File: src/rtl/clk_div_multi.sv
`default_nettype none
// ============================================================================
//  Module   : clk_div_multi
//  Purpose  : Multi-channel programmable clock divider. Each of CH channels
//             produces a registered square clock-enable (clk_out_o) and a
//             one-cycle tick (tick_o) once per period of P clk cycles.
//             P can be rewritten at run time. A new value is held pending and
//             applied only when the current period ends, so clk_out_o never
//             shows a runt pulse. sync_all_i restarts all enabled channels
//             in phase.
//  Ports    : clk          system clock (posedge)
//             rst_n        asynchronous active-low reset
//             en_i         [CH]  per-channel run enable
//             div_wr_i           one-cycle divisor write strobe
//             div_sel_i    [SW]  channel index for the write
//             div_val_i    [CW]  new period P (clk cycles per output cycle)
//             sync_all_i         restart every enabled channel at phase 0
//             clk_out_o    [CH]  divided square output (low phase first)
//             tick_o       [CH]  one-cycle pulse after each period wrap
//             pend_o       [CH]  written divisor waiting for a wrap
//             div_err_o          one-cycle pulse: previous write rejected
//  Revision : 1.0  initial release
// ============================================================================
module clk_div_multi #(
  parameter int CH      = 4,
  parameter int CW      = 32,
  parameter int DEF_DIV = 100_000_000,
  // Derived from CH; leave at its default.
  parameter int SW      = (CH > 1) ? $clog2(CH) : 1
) (
  input  logic          clk,
  input  logic          rst_n,
  input  logic [CH-1:0] en_i,
  input  logic          div_wr_i,
  input  logic [SW-1:0] div_sel_i,
  input  logic [CW-1:0] div_val_i,
  input  logic          sync_all_i,
  output logic [CH-1:0] clk_out_o,
  output logic [CH-1:0] tick_o,
  output logic [CH-1:0] pend_o,
  output logic          div_err_o
);

  localparam logic [CW-1:0] DEF_P = CW'(DEF_DIV);
  localparam logic [CW-1:0] MIN_P = CW'(2);

  // --------------------------------------------------------------------------
  // Write qualification, shared by all channels
  // --------------------------------------------------------------------------
  logic sel_ok;
  logic wr_ok;
  logic div_err_q;
  logic div_err_d;

  // When CH fills the whole select range every index is legal; comparing
  // would be a constant expression, so it is only built when needed.
  if (CH == (1 << SW)) begin : g_sel_full
    assign sel_ok = 1'b1;
  end else begin : g_sel_part
    localparam logic [SW:0] CH_V = (SW + 1)'(CH);
    assign sel_ok = ({1'b0, div_sel_i} < CH_V);
  end

  assign wr_ok     = div_wr_i && sel_ok && (div_val_i >= MIN_P);
  assign div_err_d = div_wr_i && !wr_ok;

  always_ff @(posedge clk or negedge rst_n) begin
    if (!rst_n) begin
      div_err_q <= 1'b0;
    end else begin
      div_err_q <= div_err_d;
    end
  end

  assign div_err_o = div_err_q;

  // --------------------------------------------------------------------------
  // Per-channel divider
  // --------------------------------------------------------------------------
  for (genvar gi = 0; gi < CH; gi++) begin : g_ch
    logic [CW-1:0] cnt_q, cnt_d;    // phase within current period, 0..P-1
    logic [CW-1:0] per_q, per_d;    // active period P
    logic [CW-1:0] nxt_q, nxt_d;    // pending period, valid when pend_q
    logic          pend_q, pend_d;
    logic          clk_q, clk_d;
    logic          tick_q, tick_d;
    logic [CW-1:0] low_len;
    logic [CW-1:0] cnt_inc;
    logic          wrap;
    logic          hit;
    logic          apply;

    // Odd periods give the extra cycle to the low phase.
    assign low_len = per_q - (per_q >> 1);
    assign cnt_inc = cnt_q + CW'(1);
    assign wrap    = (cnt_q == (per_q - CW'(1)));
    assign hit     = wr_ok && (div_sel_i == SW'(gi));

    always_comb begin
      cnt_d  = cnt_q;
      per_d  = per_q;
      nxt_d  = nxt_q;
      pend_d = pend_q;
      clk_d  = 1'b0;
      tick_d = 1'b0;
      apply  = 1'b0;

      // Priority: disable > sync > wrap > count. Every restart point is also
      // a period boundary, so a pending divisor may be applied there.
      if (!en_i[gi]) begin
        cnt_d = '0;
        apply = 1'b1;
      end else if (sync_all_i) begin
        cnt_d = '0;
        apply = 1'b1;
      end else if (wrap) begin
        cnt_d  = '0;
        apply  = 1'b1;
        tick_d = 1'b1;
      end else begin
        cnt_d = cnt_inc;
        // Output follows the next count so it changes on the same edge.
        clk_d = (cnt_inc >= low_len);
      end

      // Apply uses the value pending before this edge; a write landing on
      // the same edge becomes the next pending value.
      if (apply && pend_q) begin
        per_d  = nxt_q;
        pend_d = 1'b0;
      end
      if (hit) begin
        nxt_d  = div_val_i;
        pend_d = 1'b1;
      end
    end

    always_ff @(posedge clk or negedge rst_n) begin
      if (!rst_n) begin
        cnt_q  <= '0;
        per_q  <= DEF_P;
        nxt_q  <= DEF_P;
        pend_q <= 1'b0;
        clk_q  <= 1'b0;
        tick_q <= 1'b0;
      end else begin
        cnt_q  <= cnt_d;
        per_q  <= per_d;
        nxt_q  <= nxt_d;
        pend_q <= pend_d;
        clk_q  <= clk_d;
        tick_q <= tick_d;
      end
    end

    assign clk_out_o[gi] = clk_q;
    assign tick_o[gi]    = tick_q;
    assign pend_o[gi]    = pend_q;
  end

endmodule
`default_nettype wire

File: config.mk
export PLATFORM = ihp-sg13g2
export DESIGN_NAME = clk_div_multi
export DESIGN_NICKNAME = d
export VERILOG_FILES = /design/src/rtl/clk_div_multi.sv
export SDC_FILE = /design/constraint.sdc
export NUM_CORES = 1
export LEC_CHECK = 0
export BUFFER_PORTS_ARGS = -buffer_cell sg13g2_buf_2
export CAP_MARGIN = 20
export CORE_MARGIN = 24
export CORE_UTILIZATION = 30
export DETAILED_ROUTE_END_ITERATION = 7
export GPL_TIMING_DRIVEN = 0
export MAX_ROUTING_LAYER = Metal4
export PLACE_DENSITY = 0.43
export SLEW_MARGIN = 5
export SYNTH_ARGS = -nofsm -noshare
export SYNTH_HDL_FRONTEND = slang
export SYNTH_SLANG_ARGS = --single-unit
File: constraint.sdc
create_clock -name clk -period 2.8 [get_ports clk]
set_clock_uncertainty 0.05 [all_clocks]
set_input_delay 0.28 -clock clk [delete_from_list [all_inputs] [get_ports clk]]
set_output_delay 0.28 -clock clk [all_outputs]
set_load 0.05 [all_outputs]
==> flow_metrics.env <==
export IMPL_status="complete, no violations"
export IMPL_seq_area_frac_synth=0.3670
export IMPL_dpl_hpwl_um=97400
export IMPL_drt_iter0_drc=1101
export IMPL_synth_xor_area_frac=0.09312
export IMPL_synthesis_area_um2=53000
export IMPL_top_layer="Metal4"
export IMPL_insertion_delay_ns=0.31
export IMPL_clock_root_buffer="buf_16"
export IMPL_antenna_found_initial=3
export IMPL_hold_path_class="input port to register"
export IMPL_die_w_um=468.3
export IMPL_synth_simple_area_share=0.2481
export IMPL_routabilityCongestion=0.5313
export IMPL_die_height_um=468.3
export IMPL_finalSetupTns_ns=0
export IMPL_power_leakage_nw=7435
export IMPL_yosys_warnings=1
export IMPL_drv_fanout=0
export IMPL_drv_slew=0
export IMPL_coreArea_um2=174600
export IMPL_areaGrowthSynthToFinish_pct=13.63
export IMPL_path_class="register to register"
export IMPL_p_per_area_nw_per_um2=326.4
export IMPL_yosysTopAreaCell="dfrbpq_1"
export IMPL_wl_metal3_um=60120
export IMPL_grt_pass1_wl_um=188100
export IMPL_routedWlPerCell_um=30.62
export IMPL_fin_crit_sh=0.9974
export IMPL_cts_made_buffers=59
export IMPL_finalPower_mw=19.66
export IMPL_final_area_um2=60230
export IMPL_p_int_mw=14.63
export IMPL_cp_required_ns=2.93
export IMPL_sequentialPowerShare=0.468
export IMPL_pwr_share_clk=0.266
export IMPL_tightest_slew_ns=0.5410
export IMPL_postPlaceCellArea_um2=54920
export IMPL_ioPinCount=55
export IMPL_drt_pass1_iterations=6
export IMPL_drc=0
export IMPL_synth_top_area_frac=0.3670
export IMPL_hold_violations=0
export IMPL_clockBufferDepth=3
export IMPL_avgSynthCellArea_um2=14.63
export IMPL_synth_comb_area_leader="simple AND/OR/NAND/NOR gates"
export IMPL_placementRows=110
export IMPL_p_switching_mw=5.018
export IMPL_relSlewSlack=0.7842
export IMPL_routed_via_density=6.313
export IMPL_grt_ovfl_total=0
export IMPL_cts_tree="done"
export IMPL_clk_pin_slew_ns=0.03
export IMPL_metal4_length_um=2641
export IMPL_yosys_top_cells_area="dfrbpq_1, mux2_1, xnor2_1"
export IMPL_final_util=0.3449
export IMPL_worst_path_max_fanout=8
export IMPL_worst_ep_arrival_time_ns=2.92
export IMPL_drive_gt1_frac=0.1015
export IMPL_combPwrFrac=0.266
export IMPL_vias=25582
export IMPL_place_inst=3881
export IMPL_timing_hold_ws_ns=0.1146
export IMPL_ys_ff_latch=397
export IMPL_dp_slack_ns=-1.001
export IMPL_critPathLaunchType="register"
export IMPL_cts_sinks=397
export IMPL_nets=4086
export IMPL_final_setup_worst_slack_ns=0.007419
export IMPL_switching_share=0.2553
export IMPL_grt_max_degree=9
export IMPL_fp_dieArea_um2=219300
export IMPL_ir_worst_vdd_uv=5642
export IMPL_worstSetupEndpointType="register"
export IMPL_metal2_length_um=61310
export IMPL_grtUsageTotal=0.09847
export IMPL_period_needed_ns=2.793
export IMPL_fin_cells=4052
export IMPL_synth_compound_area_frac=0.1071
export IMPL_drtAntennaViolNets=0
export IMPL_max_cap_viol_count=0
export IMPL_fmax_ghz=0.3581
export IMPL_nWellTaps=0
export IMPL_muxShareOfSynthArea=0.08661
export IMPL_synthCells=3622
export IMPL_io_buffers=22
export IMPL_rsz0062_at_grt="yes"
export IMPL_first_global_vias=27274
export IMPL_ys_types=35
export IMPL_setup_viol_count_final=0
export IMPL_wl_um=124100
export IMPL_start_util=0.3035
export IMPL_htreeDepth=3
export IMPL_syn_nets=3664
what timing repair did:
action                                 4_1_cts  5_1_grt
resized for setup                           96      170
hold buffers                                 1        0
cloned                                       0        0
setup buffers                               58       78
setup endpoints to repair                  244      221
endpoints found under the hold margin        1        0
pin swaps                                   31       86
flip-flops by register name, summed over array words and instances (netlist names):
| name | cells |
|---|---|
| g_ch.per_q | 128 |
| g_ch.pend_q | 4 |
| g_ch.cnt_q | 128 |
| g_ch.nxt_q | 128 |
| g_ch.clk_q | 4 |
| div_err_o | 1 |
| g_ch.tick_q | 4 |
layout make-up:
| class | instances | area (µm²) |
|---|---|---|
| inverters | 131 | 718.5 |
| clock buffers | 66 | 2972 |
| plain buffers | 487 | 4443 |
| repair buffers | 388 | 3941 |
| flip-flops and latches | 397 | 19460 |
| multi-input cells | 2580 | 28680 |
| fillers | 11507 | 114400 |
| diodes | 3 | 16.33 |
cell usage after synthesis (all sizes together):
cell and n:
xor2 109, or3 25, nor3 126, inv 131
xnor2 231, nand2 224, nand3b 39, dfrbpq 397
a221oi 53, or2 49, and4 33, nand3 129
nor2b 83, buf 514, mux2 253, a21oi 160
a21o 47, nand2b 79, nand4 101, nor2 318
o21ai 242, and2 71, nor4 93, a22oi 61
or4 19, and3 35
power by group through the flow:
stage	clock [mW]	sequential, mW	combinational (mW)
2_1_floorplan	0	9.11	3.74
3_3_place_gp	0	9.33	4.84
3_5_place_dp	0	9.18	5.06
4_1_cts	5.29	9.14	5.16
5_1_grt	5.51	9.28	5.81
6_report	5.24	9.20	5.22
cell usage in the layout (no fill, tap or decap), types with 109 or more instances in the layout:
cell        n
buf_1     613
dfrbpq_1  390
nor2_1    310
mux2_1    253
o21ai_1   242
xnor2_1   231
nand2_1   216
a21oi_1   156
buf_2     152
nand3_1   129
inv_1     128
nor3_1    114
xor2_1    109
metal layers:
metal	vias up	global-route usage
Metal1	13416	-
Metal2	11904	0.1599
Metal3	262	0.1266
Metal4	0	0.002113
Metal5	-	-
critical path, stage by stage, from the launching register on:
cell and delay, ns:
dfrbpq_1 0.17, buf_2 0.07, buf_1 0.16, nand2_1 0.10, or4_1 0.21, buf_1 0.11
nor4_2 0.20, buf_1 0.12, mux2_1 0.16, mux2_1 0.12, o21ai_1 0.10, nand4_1 0.14
nor4_2 0.20, buf_1 0.12, nand2b_1 0.09, buf_8 0.10, nand2_2 0.06, buf_8 0.09
buf_8 0.08, buf_16 0.08, mux2_1 0.13
logic make-up (layout without fill, tap and decap cells):
group                  after synthesis  after routing
AO/OA/AOI/OAI                      563            563
multiplexers                       253            253
buffers and inverters              645           1072
AND/OR/NAND/NOR                   1424           1424
flip-flops                         397            397
other                                0              3
XOR/XNOR                           340            340
final timing paths:
path,from,end,slack (ns),cells past startpoint
setup / recovery,g_ch[3].per_q[14]$_DFFE_PN1P_,g_ch[3].per_q[23]$_DFFE_PN1P_,0.007,20
hold / removal,en_i[0],g_ch[0].tick_q$_DFF_PN0_,0.11,3
setup reg to reg,g_ch[3].per_q[14]$_DFFE_PN1P_,g_ch[3].per_q[23]$_DFFE_PN1P_,0.007,20
hold reg to reg,g_ch[2].nxt_q[21]$_DFFE_PN1P_,g_ch[2].nxt_q[21]$_DFFE_PN1P_,0.23,2
max in group asynchronous,rst_n,g_ch[1].per_q[23]$_DFFE_PN1P_,1.08,6
min in group asynchronous,rst_n,g_ch[2].per_q[19]$_DFFE_PN0P_,0.54,3
No activity file was read; power rests on OpenSTA's default activity.
